$ cat config.mk
export PLATFORM = ihp-sg13g2
export DESIGN_NAME = memshare_delta_reset_gen
export DESIGN_NICKNAME = d
export VERILOG_FILES = /design/src/rtl/memshare_delta_reset_gen.sv
export SDC_FILE = /design/constraint.sdc
export NUM_CORES = 1
export LEC_CHECK = 0
export BUFFER_PORTS_ARGS = -buffer_cell sg13g2_buf_2
export CORE_UTILIZATION = 45
export DETAILED_ROUTE_END_ITERATION = 12
export GPL_TIMING_DRIVEN = 1
export PLACE_DENSITY = 0.75
export SLEW_MARGIN = 5
export SYNTH_ARGS = -nofsm -noshare
export SYNTH_HDL_FRONTEND = slang
export SYNTH_SLANG_ARGS = --single-unit
$ cat constraint.sdc
create_clock -name sys_clk -period 1.6 [get_ports sys_clk]
set_clock_uncertainty 0.15 [all_clocks]
set_input_delay 0.32 -clock sys_clk [delete_from_list [all_inputs] [get_ports sys_clk]]
set_output_delay 0.32 -clock sys_clk [all_outputs]
set_load 0.1 [all_outputs]
$ cat src/rtl/memshare_delta_reset_gen.sv
// rtl/memshare_delta_reset_gen.sv - per-channel delta-FF reset generator (toggle / pulse modes)
//
// Purpose:
//   Generates one registered synchronous reset per delta-FF channel from the
//   RFMU isGtr event. Each channel works either in toggle mode (reset_o flips
//   on every event) or in pulse mode (reset_o is asserted for PULSE_LEN cycles
//   after an event, retriggerable). Channels are fully independent.
//
// Parameters:
//   CH_NUM        number of channels (1..32)
//   RST_POLARITY  asserted level of reset_o (0 = active low, 1 = active high)
//   PULSE_LEN     pulse-mode assertion length in cycles (1..255)
//
// Ports:
//   sys_clk    in   1         clock, rising edge
//   rstn       in   1         synchronous reset, active HIGH
//   isGtr_i    in   CH_NUM    per-channel isGtr event
//   mode_i     in   CH_NUM    per-channel mode request (0 toggle, 1 pulse)
//   clr_i      in   CH_NUM    per-channel synchronous force-deassert
//   reset_o    out  CH_NUM    registered reset to each delta FF
//   busy_o     out  CH_NUM    channel is in PULSE state
//   evt_cnt_o  out  CH_NUM*8  per-channel saturating event count, channel k at [8k+7:8k]
//
// Configuration:
//   MEMSHARE_DELTA_EVT_CNT_EN  when defined, evt_cnt_o counts accepted events;
//                              otherwise evt_cnt_o is tied to zero.

module memshare_delta_reset_gen #(
  parameter int   CH_NUM       = 4,
  parameter logic RST_POLARITY = 1'b0,
  parameter int   PULSE_LEN    = 2
) (
  input  logic                  sys_clk,
  input  logic                  rstn,
  input  logic [CH_NUM-1:0]     isGtr_i,
  input  logic [CH_NUM-1:0]     mode_i,
  input  logic [CH_NUM-1:0]     clr_i,
  output logic [CH_NUM-1:0]     reset_o,
  output logic [CH_NUM-1:0]     busy_o,
  output logic [CH_NUM*8-1:0]   evt_cnt_o
);

  typedef enum logic {
    IDLE  = 1'b0,
    PULSE = 1'b1
  } state_t;

  localparam logic       RST_ON   = RST_POLARITY;
  localparam logic       RST_OFF  = ~RST_POLARITY;
  // cnt counts the remaining asserted cycles after the current one
  localparam logic [7:0] CNT_LOAD = 8'(PULSE_LEN - 1);

  for (genvar k = 0; k < CH_NUM; k++) begin : g_ch
    state_t     state_q, state_d;
    logic [7:0] cnt_q, cnt_d;
    logic       mode_q, mode_d;
    logic       rst_q, rst_d;

    always_comb begin
      state_d = state_q;
      cnt_d   = cnt_q;
      mode_d  = mode_q;
      rst_d   = rst_q;

      // Mode is only allowed to change between pulses
      if (state_q == IDLE) begin
        mode_d = mode_i[k];
      end

      if (clr_i[k]) begin
        state_d = IDLE;
        cnt_d   = 8'd0;
        rst_d   = RST_OFF;
      end else begin
        case (state_q)
          IDLE: begin
            if (!mode_q) begin
              // Toggle mode: raw XOR, independent of polarity
              rst_d = rst_q ^ isGtr_i[k];
            end else if (isGtr_i[k]) begin
              state_d = PULSE;
              cnt_d   = CNT_LOAD;
              rst_d   = RST_ON;
            end else begin
              rst_d = RST_OFF;
            end
          end
          PULSE: begin
            if (isGtr_i[k]) begin
              // Retrigger keeps reset asserted with no gap
              cnt_d = CNT_LOAD;
              rst_d = RST_ON;
            end else if (cnt_q == 8'd0) begin
              state_d = IDLE;
              rst_d   = RST_OFF;
            end else begin
              cnt_d = cnt_q - 8'd1;
              rst_d = RST_ON;
            end
          end
        endcase
      end
    end

    always_ff @(posedge sys_clk) begin
      if (rstn) begin
        state_q <= IDLE;
        cnt_q   <= 8'd0;
        mode_q  <= 1'b0;
        rst_q   <= RST_ON;
      end else begin
        state_q <= state_d;
        cnt_q   <= cnt_d;
        mode_q  <= mode_d;
        rst_q   <= rst_d;
      end
    end

    assign reset_o[k] = rst_q;
    assign busy_o[k]  = (state_q == PULSE);

`ifdef MEMSHARE_DELTA_EVT_CNT_EN
    logic [7:0] evt_q;

    // An event cancelled by clr_i is not counted; clr_i does not clear the count
    always_ff @(posedge sys_clk) begin
      if (rstn) begin
        evt_q <= 8'd0;
      end else if (isGtr_i[k] && !clr_i[k] && (evt_q != 8'hFF)) begin
        evt_q <= evt_q + 8'd1;
      end
    end

    assign evt_cnt_o[8*k +: 8] = evt_q;
`else
    assign evt_cnt_o[8*k +: 8] = 8'd0;
`endif
  end

endmodule

==> results of run 1 <==
[through the flow]
| step | instances | hold slack [ns] |
|---|---|---|
| floorplan | 410 | 0.1108 |
| global placement | 390 | 0.1290 |
| detailed placement | 390 | 0.1392 |
| CTS | 403 | 0.1075 |
| global route | 403 | 0.1014 |
| finish | 403 | 0.1150 |
[Yosys cell counts, types with 4 or more instances]
master and number:
nand3b_1 4, nand2b_1 10, nand4_1 4, buf_1 46, o21ai_1 28, or2_1 8, a21oi_1 39, dfrbpq_1 44
or3_1 5, nor2b_1 4, and2_1 8, xnor2_1 4, nand2_1 25, or4_1 5, inv_1 10, nor4_1 14
nor3_1 14, nor2_1 28, nand3_1 20
[routing by layer]
layer   vias up  global-route usage [%]  share of wire, %
Metal5        -                       0                 0
Metal3       43                   9.051                41
Metal4        0                  0.1214               1.5
Metal2     1016                   16.60                57
Metal1     1233                       -                 -
[final cells by class]
cell class	instances	area (sq um)	share of cell area (%)
Clock buffer	9	130.6	2.443
Sequential cell	44	2156	40.31
Tie cell	76	551.6	10.32
Timing Repair Buffer	27	234.1	4.377
Multi-Input combinational cell	233	2199	41.13
Clock inverter	4	21.77	0.4072
Inverter	10	54.43	1.018
[where the power goes]
group | total (uW) | switching, uW | internal, uW
Clock | 471 | 256 | 214
Sequential | 1510 | 10.9 | 1500
Combinational | 300 | 256 | 44.1
[worst max-delay path by stage]
| stage | start | endpoint | cells past startpoint |
|---|---|---|---|
| floorplan | g_ch[3].cnt_q[0] | g_ch[3].cnt_q[5] | 4 |
| global placement | rstn | g_ch[1].cnt_q[6] | 5 |
| detailed placement | rstn | g_ch[1].cnt_q[3] | 5 |
| CTS | g_ch[3].state_q | busy_o[3] | 2 |
| global route | g_ch[3].state_q | busy_o[3] | 2 |
| finish | g_ch[2].state_q | busy_o[2] | 2 |
[cell families (layout without fill, tap and decap cells)]
kind of cell,after synthesis,count (layout),synth area share [%]
and+or+nand+nor,153,153,29.54
DFF,44,44,45.22
AOI/OAI and AO/OA,75,75,15.00
buffers and inverters,57,50,8.337
other,2,76,0.3045
muxes,1,1,0.3807
xor gates and xnor gates,4,4,1.218
[critical path, stage by stage (launching register included)]
cell and delay, ns:
dfrbpq_1 0.25, buf_1 0.14, buf_2 0.24
[flip-flops by register name, summed over array words and instances (netlist names)]
| signal | flops |
|---|---|
| g_ch.cnt_q | 32 |
| g_ch.mode_q | 4 |
| g_ch.rst_q | 4 |
| g_ch.state_q | 4 |
==> qor.yml, run 1 <==
clock_network:
  clk_latency_ns: 0.23
  cts_buffers: 9
  cts-root-buf: "buf_4"
  cts_tree: "done"
  cts_hold_buf: 0
  clock-sinks: 44
  clk_pin_slew_ns: 0.05
  cts_setup_buffers: 0
  ctsResizeCount: 0
  htreeDepth: 3
  clockBufferDepth: 2
cells_and_area:
  drive_gt1_share_pct: 7.940
  fin_nets: 415
  area_growth_pct: 12.18
  fill_cells: 618
  diodes: 0
  utilization_pct: 53.21
  fin_area_sq_mm: 0.005347
  layout_common_cells: "44 x dfrbpq_1, 44 x tiehi, 39 x a21oi_1, 32 x tielo"
sta:
  hold_violations: 0
  fin_crit_ns: 1.336
  slew-limit-headroom_pct: 84.27
  maxSlewViolCount: 0
  rsz0062_at_grt: "no"
  layout_setup_ws_ns: 0.2637
  setup_viol: 0
  tightest_slew_ns: 0.3943
  max_freq_ghz: 0.7483
  drv_fanout: 0
  setup_tns_ns: 0
  post-route-period-util_pct: 83.52
logic_synthesis:
  yosys-top-cells-area: "dfrbpq_1 45%, a21oi_1 7.4%, buf_1 7.0%"
  ys.flop_type: "dfrbpq_1"
  avgSynthCellArea_sq_um: 14.19
  yosysSeqAreaShare_pct: 45.22
  yosysTopAreaCellShare_pct: 45.22
  synth_cell_types: 29
  syn_area_sq_mm: 0.004766
  yosysTopAreaCell: "dfrbpq_1"
  synth.yosys.warnings: 1
  synth_seq_cells: 44
  synthCells: 336
critical_path:
  start_kind: "register"
  timing.rr.start: "g_ch[0].cnt_q[0]"
  regToRegEndpoint: "g_ch[0].cnt_q[5]"
  critPathArrivalTime_ns: 0.87
  r2r_cells: 4
  cp_max_fo: 7
  r2r_slack_ns: 0.31
  cp_data_required_time_ns: 1.13
  worst-setup-path-type: "reg -> out"
  end_kind: "primary output"
floorplanning:
  die_y_microns: 137.9
  die_w_microns: 137.9
  start_util_pct: 47.44
  dieArea_sq_mm: 0.01902
  num_rows: 26
  taps: 0
  core_sq_mm: 0.01005
  ios: 54
routing:
  drtIter0Drc: 133
  vias: 2292
  dr_wl_metal3_mm: 3.506
  wl_metal4_microns: 130
  via_per_inst: 5.687
  wl_per_cell_microns: 21.22
  post-route-drc-count: 0
  ant_nets: 0
  drt_wl_total_mm: 8.552
  wl_metal2_mm: 4.916
  drtPass1Iterations: 4
global_routing:
  grt_pass1_wl_mm: 13.72
  grt_pass1_vias: 2246
  grt_overflow: 0
  grt_usage_pct: 6.200
  grt_max_degree: 9
  antenna_found_initial: 0
placement:
  place_area_sq_mm: 0.005195
  port_buffers: 21
  dp_hpwl_mm: 6.622
  preCtsSetupSlack_ns: 0.2439
  globalplace.congestion: 0.5108
pwr:
  worst_ir_drop_vdd_uv: 3525
  p_leak_uw: 0.3049
  powerDensity_mw_per_mm2: 427.2
  power_uw: 2284
hold_path:
  hold_path_depth: 3
  hold_start: "mode_i[1]"
  worst_hold_path.endpoint: "g_ch[1].mode_q"
  hold_path.class: "in -> reg"
job:
  max_cap_violations: 0
run_status:
  status: "finished, final reports clean"
No activity file was read; power rests on OpenSTA's default activity.
==> inputs of run 2 (changes only) <==
--- a/config.mk
+++ b/config.mk
@@ -5,6 +5,7 @@
 export SDC_FILE = /design/constraint.sdc
 export NUM_CORES = 1
 export LEC_CHECK = 0
+export ABC_AREA = 1
 export BUFFER_PORTS_ARGS = -buffer_cell sg13g2_buf_2
 export CORE_UTILIZATION = 45
 export DETAILED_ROUTE_END_ITERATION = 12
==> constraint.sdc (replaced) <==
create_clock -name sys_clk -period 1.3 [get_ports sys_clk]
set_clock_uncertainty 0.15 [all_clocks]
set_input_delay 0.26 -clock sys_clk [delete_from_list [all_inputs] [get_ports sys_clk]]
set_output_delay 0.26 -clock sys_clk [all_outputs]
set_load 0.1 [all_outputs]
==> qor.yml, run 2 <==
sta:
  slew-limit-headroom_pct: 91.15
  post-route-period-util_pct: 98.10
  setup_tns_ns: 0
  drv_fanout: 0
  tightest_slew_ns: 0.2219
  max_freq_ghz: 0.7841
  maxSlewViolCount: 0
  layout_setup_ws_ns: 0.02468
  fin_crit_ns: 1.275
  setup_viol: 0
  rsz0062_at_grt: "yes"
  hold_violations: 0
global_routing:
  grt_pass1_wl_mm: 13.51
  grt_pass1_vias: 2469
  grt_overflow: 0
  antenna_found_initial: 0
  grt_usage_pct: 6.029
  grt_max_degree: 9
routing:
  dr_wl_metal3_mm: 3.384
  post-route-drc-count: 0
  wl_metal2_mm: 4.917
  vias: 2534
  drtIter0Drc: 140
  drt_wl_total_mm: 8.617
  ant_nets: 0
  wl_per_cell_microns: 17.00
  wl_metal4_microns: 286
  drtPass1Iterations: 4
  dr.max_layer_used: "Metal5"
  via_per_inst: 4.998
placement:
  preCtsSetupSlack_ns: 0.01101
  port_buffers: 21
  dpl.cell_count: 471
  dp_hpwl_mm: 6.431
  globalplace.congestion: 0.4741
logic_synthesis:
  avgSynthCellArea_sq_um: 12.77
  synth.yosys.warnings: 1
  synth_seq_cells: 44
  synthCells: 388
  syn_area_sq_mm: 0.004955
  synth_most_common_cell: "nand2_1"
  yosysTopAreaCellShare_pct: 43.50
  synth_cell_types: 22
  synth_commonest_cells: "84 x nand2_1, 44 x dfrbpq_1, 43 x inv_1, 41 x buf_1, 36 x nor2_1"
  yosysTopAreaCell: "dfrbpq_1"
  yosys-top-cells-area: "dfrbpq_1 44%, nand2_1 12%, buf_1 6.0%"
  yosysSeqAreaShare_pct: 43.50
  ys.flop_type: "dfrbpq_1"
critical_path:
  worst-setup-path-type: "reg -> reg"
  r2r_slack_ns: 0.02
  crit_chain: "nor2_2 -> nand3_1 -> nor3_2 -> buf_1 -> buf_1 -> buf_1 -> nand2_1 -> nand2_1 -> nand3_1 -> nand2_1 -> nor2_2"
  cp_max_fo: 3
  cp_slowest_cell: "dfrbpq_2"
  critPathArrivalTime_ns: 1.24
  crit_family: "simple AND/OR/NAND/NOR gates"
  start_kind: "register"
  end_kind: "register"
  timing.rr.start: "g_ch[1].cnt_q[1]"
  cp_data_required_time_ns: 1.27
  cp_num_buf_inv: 3
  critPathMaxStageDelay_ns: 0.20
  crit_start: "g_ch[1].cnt_q[1]"
clock_network:
  clk_pin_slew_ns: 0.05
  clock-sinks: 44
  clockBufferDepth: 2
  cts-root-buf: "buf_4"
  clk_latency_ns: 0.23
  cts_buffers: 9
  htreeDepth: 3
  cts_tree: "done"
floorplanning:
  start_util_pct: 46.40
  ios: 54
  num_rows: 27
  die_w_microns: 139.9
  taps: 0
  die_y_microns: 139.9
  core_sq_mm: 0.01068
  dieArea_sq_mm: 0.01958
cells_and_area:
  layout_commonest_cell: "nand2_1"
  multi_input_area_sq_mm: 0.002212
  largest_register_ffs: 32
  utilization_pct: 55.74
  fin_nets: 519
  drive_gt1_share_pct: 13.41
  fill_cells: 647
  top_register: "g_ch.cnt_q"
  layout_common_cells: "81 x nand2_1, 48 x buf_1, 45 x inv_1, 44 x tiehi, 40 x dfrbpq_1"
  area_growth_pct: 20.14
  register_area_sq_mm: 0.002163
  fin_cells: 507
  diodes: 0
hold_path:
  hold_start: "clr_i[3]"
  hold_path.class: "in -> reg"
pwr:
  powerDensity_mw_per_mm2: 509.4
  worst_ir_drop_vdd_uv: 6858
  power_uw: 3033
  p_leak_uw: 0.3095
job:
  max_cap_violations: 0
run_status:
  status: "finished, final reports clean"
[run 2: cell types whose count changed after synthesis, sizes merged, moves of 10 or more]
cell,change
nor2,+14
nor4,-15
nor2b,+12
inv,+35
nand2,+65
a21oi,-14
nand3,+10
[run 2: kinds of logic after synthesis]
group                     synth area share (%)
and+or+nand+nor                          31.64
DFF                                      43.50
buffers and inverters                    12.19
xor gates and xnor gates                 1.758
other                                   0.2929
AOI/OAI and AO/OA                        10.62
[run 2: layer usage]
layer   GRT usage (%)  vias up
Metal1              -     1391
Metal2          15.90     1082
Metal3          9.038       59
Metal4              0        2
Metal5              0        -
[run 2: cell type report]
| class | count | share of cell area, % |
|---|---|---|
| Inverter | 45 | 4.237 |
| Clock inverter | 4 | 0.3657 |
| Tie cell | 76 | 9.265 |
| Clock buffer | 9 | 2.194 |
| Sequential cell | 44 | 36.33 |
| Timing Repair Buffer | 77 | 10.45 |
| Multi-Input combinational cell | 252 | 37.15 |
[run 2: path summary, 6_finish.rpt]
| kind | endpoint | cells past startpoint |
|---|---|---|
| worst max register to register | g_ch[1].cnt_q[6] | 11 |
| worst min-delay path | g_ch[3].state_q | 3 |
| worst min register to register | g_ch[3].cnt_q[7] | 2 |
| worst max-delay path | g_ch[1].cnt_q[6] | 11 |
[run 2: worst min-delay path, delay by kind of cell]
kind	cells	cell delay [ns]
buf+inv	1	0.06
simple gates	2	0.11
[run 2: power by group]
group	switching [uW]	internal [uW]
clock	312	264
sequential	22.6	1880
combinational	409	141
[run 2: metrics by stage]
step | area, sq um | hold slack, ns
2_1_floorplan | 5492 | 0.1047
3_3_place_gp | 5577 | 0.1144
3_5_place_dp | 5577 | 0.1220
4_1_cts | 5746 | 0.06093
5_1_grt | 5953 | 0.04578
6_report | 5953 | 0.07010
[run 2: timing repair]
action                                  in CTS  in global routing
hold buffers                                 0                  0
pin swaps                                    2                 10
gates resized for setup                      1                 19
hold endpoints to repair                     0                  0
endpoints found under the setup margin       1                 22
setup buffers                                2                 22
==> inputs of run 3 (changes only) <==
--- a/config.mk
+++ b/config.mk
@@ -6,11 +6,12 @@
 export NUM_CORES = 1
 export LEC_CHECK = 0
 export ABC_AREA = 1
-export BUFFER_PORTS_ARGS = -buffer_cell sg13g2_buf_2
 export CORE_UTILIZATION = 45
 export DETAILED_ROUTE_END_ITERATION = 12
+export DONT_BUFFER_PORTS = 1
 export GPL_TIMING_DRIVEN = 1
-export PLACE_DENSITY = 0.75
+export PLACE_DENSITY = 0.69
+export REMOVE_ABC_BUFFERS = 1
 export SLEW_MARGIN = 5
 export SYNTH_ARGS = -nofsm -noshare
 export SYNTH_HDL_FRONTEND = slang
==> qor.yml, run 3 (synthesis results as in run 2) <==
global_routing:
  grt_usage_pct: 5.817
  grt_max_degree: 9
  grt_overflow: 0
  grt_pass1_wl_mm: 13.09
  grt_pass1_vias: 2279
  antenna_found_initial: 0
pwr:
  p_int_uw: 2274
  power_uw: 3003
  powerDensity_mw_per_mm2: 519.9
  switchingPower_uw: 729.4
  pwr-share-seq_pct: 63.5
  p_leak_uw: 0.3196
  switching_share_pct: 24.28
  worst_ir_drop_vdd_uv: 2537
  comb_power_share_pct: 17.4
  power.share.clock_pct: 19.2
cells_and_area:
  utilization_pct: 54.09
  register_area_sq_mm: 0.002168
  fin_area_sq_mm: 0.005777
  multi_input_area_sq_mm: 0.002203
  top_register: "g_ch.cnt_q"
  layout_common_cells: "79 x nand2_1, 46 x inv_1, 44 x tiehi, 37 x dfrbpq_1, 36 x buf_1"
  fill_cells: 642
  largest_register_ffs: 32
  drive_gt1_share_pct: 10.56
  area_growth_pct: 16.59
  diodes: 0
  fin_nets: 495
  layout_commonest_cell: "nand2_1"
sta:
  max_freq_ghz: 0.7839
  tightest_slew_ns: 0.4582
  slew-limit-headroom_pct: 81.72
  post-route-period-util_pct: 98.13
  rsz0062_at_grt: "yes"
  setup_tns_ns: 0
  drv_fanout: 0
  setup_viol: 0
  maxSlewViolCount: 0
  layout_setup_ws_ns: 0.02430
  hold_violations: 0
  fin_crit_ns: 1.276
routing:
  dr.max_layer_used: "Metal5"
  drtPass1Iterations: 4
  via_per_inst: 5.037
  post-route-drc-count: 0
  wl_per_cell_microns: 17.61
  wl_metal2_mm: 4.621
  ant_nets: 0
  dr_wl_metal3_mm: 3.747
  drtIter0Drc: 149
  wl_metal4_microns: 131
  drt_wl_total_mm: 8.508
  vias: 2433
critical_path:
  crit_start: "g_ch[3].cnt_q[0]"
  end_kind: "register"
  start_kind: "register"
  timing.rr.start: "g_ch[3].cnt_q[0]"
  worst-setup-path-type: "reg -> reg"
  r2r_cells: 8
  cp_max_fo: 6
  regToRegEndpoint: "g_ch[3].cnt_q[4]"
  r2r_slack_ns: 0.02
  critPathArrivalTime_ns: 1.25
  crit_end: "g_ch[3].cnt_q[4]"
  cp_data_required_time_ns: 1.27
clock_network:
  cts_buffers: 9
  clock-sinks: 44
  htreeDepth: 3
  clk_pin_slew_ns: 0.05
  clk_latency_ns: 0.23
  cts-root-buf: "buf_4"
  cts_tree: "done"
  clockBufferDepth: 2
floorplanning:
  start_util_pct: 46.40
  num_rows: 27
  die_w_microns: 139.9
  taps: 0
  core_sq_mm: 0.01068
  die_y_microns: 139.9
  dieArea_sq_mm: 0.01958
  ios: 54
job:
  max_cap_violations: 0
placement:
  dp_hpwl_mm: 6.363
  port_buffers: 0
  preCtsSetupSlack_ns: 0.01433
  globalplace.congestion: 0.4897
  place_area_sq_mm: 0.005372
run_status:
  status: "finished, final reports clean"
hold_path:
  hold_path.class: "in -> reg"
run 3: cell types whose count changed in the layout (fill, tap and decap cells not counted), moves of 2 or more:
cell	change
nand2_1	-2
buf_4	-2
buf_2	-15
nor2_1	+3
dfrbpq_1	-3
buf_1	-12
nand2_2	+2
dfrbpq_2	+3
dlygate4sd3_1	+5
nor2_2	-3
run 3: metrics by stage:
step	std cells	hold WS (ns)
after floorplan	417	0.1047
after global placement	448	0.1154
after detailed placement	448	0.1221
after CTS	465	0.005894
after global routing	483	0.001666
final	483	0.01842
run 3: worst max-delay path, cell delays in order, from the launching register on:
cell      delay (ns)
dfrbpq_2        0.20
nor2_2          0.07
nand4_1         0.18
nor2_2          0.10
nand3_1         0.13
buf_1           0.11
nand2_2         0.07
nand2_1         0.07
nor2b_1         0.08
run 3: per-layer routing:
metal,up-vias,global-route usage (%)
Metal1,1348,-
Metal2,1045,14.33
Metal3,38,9.490
Metal4,2,0
Metal5,-,0
run 3: layout make-up:
type                    instances  area share [%]
repair buffers                 53           7.820
multi-input cells             252           38.13
inverters                      45           4.334
clock buffers                   9           2.261
clock inverters                 4          0.3769
flip-flops and latches         44           37.53
tie cells                      76           9.548
run 3: power by group through the flow:
| stage | registers, uW | logic (uW) | clock network (uW) |
|---|---|---|---|
| 2_1_floorplan | 1970 | 373 | 0 |
| 3_3_place_gp | 1930 | 480 | 0 |
| 3_5_place_dp | 1930 | 483 | 0 |
| 4_1_cts | 1900 | 495 | 602 |
| 5_1_grt | 1910 | 564 | 650 |
| 6_report | 1910 | 522 | 576 |
run 3: what timing repair did:
| action | in CTS | in global routing |
|---|---|---|
| resized for setup | 0 | 20 |
| gates cloned | 0 | 0 |
| hold buffers | 3 | 2 |
| setup buffers | 1 | 16 |
| endpoints found under the hold margin | 8 | 2 |
| endpoints found under the setup margin | 1 | 27 |
| pin swaps | 0 | 10 |
run 3: how the worst min path moves through the flow:
stage / startpoint / to / slack, ns / cells past startpoint
floorplan: g_ch[0].cnt_q[7] / g_ch[0].cnt_q[7] / 0.10 / 2
global placement: g_ch[1].cnt_q[7] / g_ch[1].cnt_q[7] / 0.12 / 2
detailed placement: g_ch[3].cnt_q[7] / g_ch[3].cnt_q[7] / 0.12 / 2
CTS: rstn / g_ch[1].cnt_q[6] / 0.006 / 3
global route: clr_i[3] / g_ch[3].rst_q / 0.002 / 2
finish: mode_i[0] / g_ch[0].mode_q / 0.02 / 2
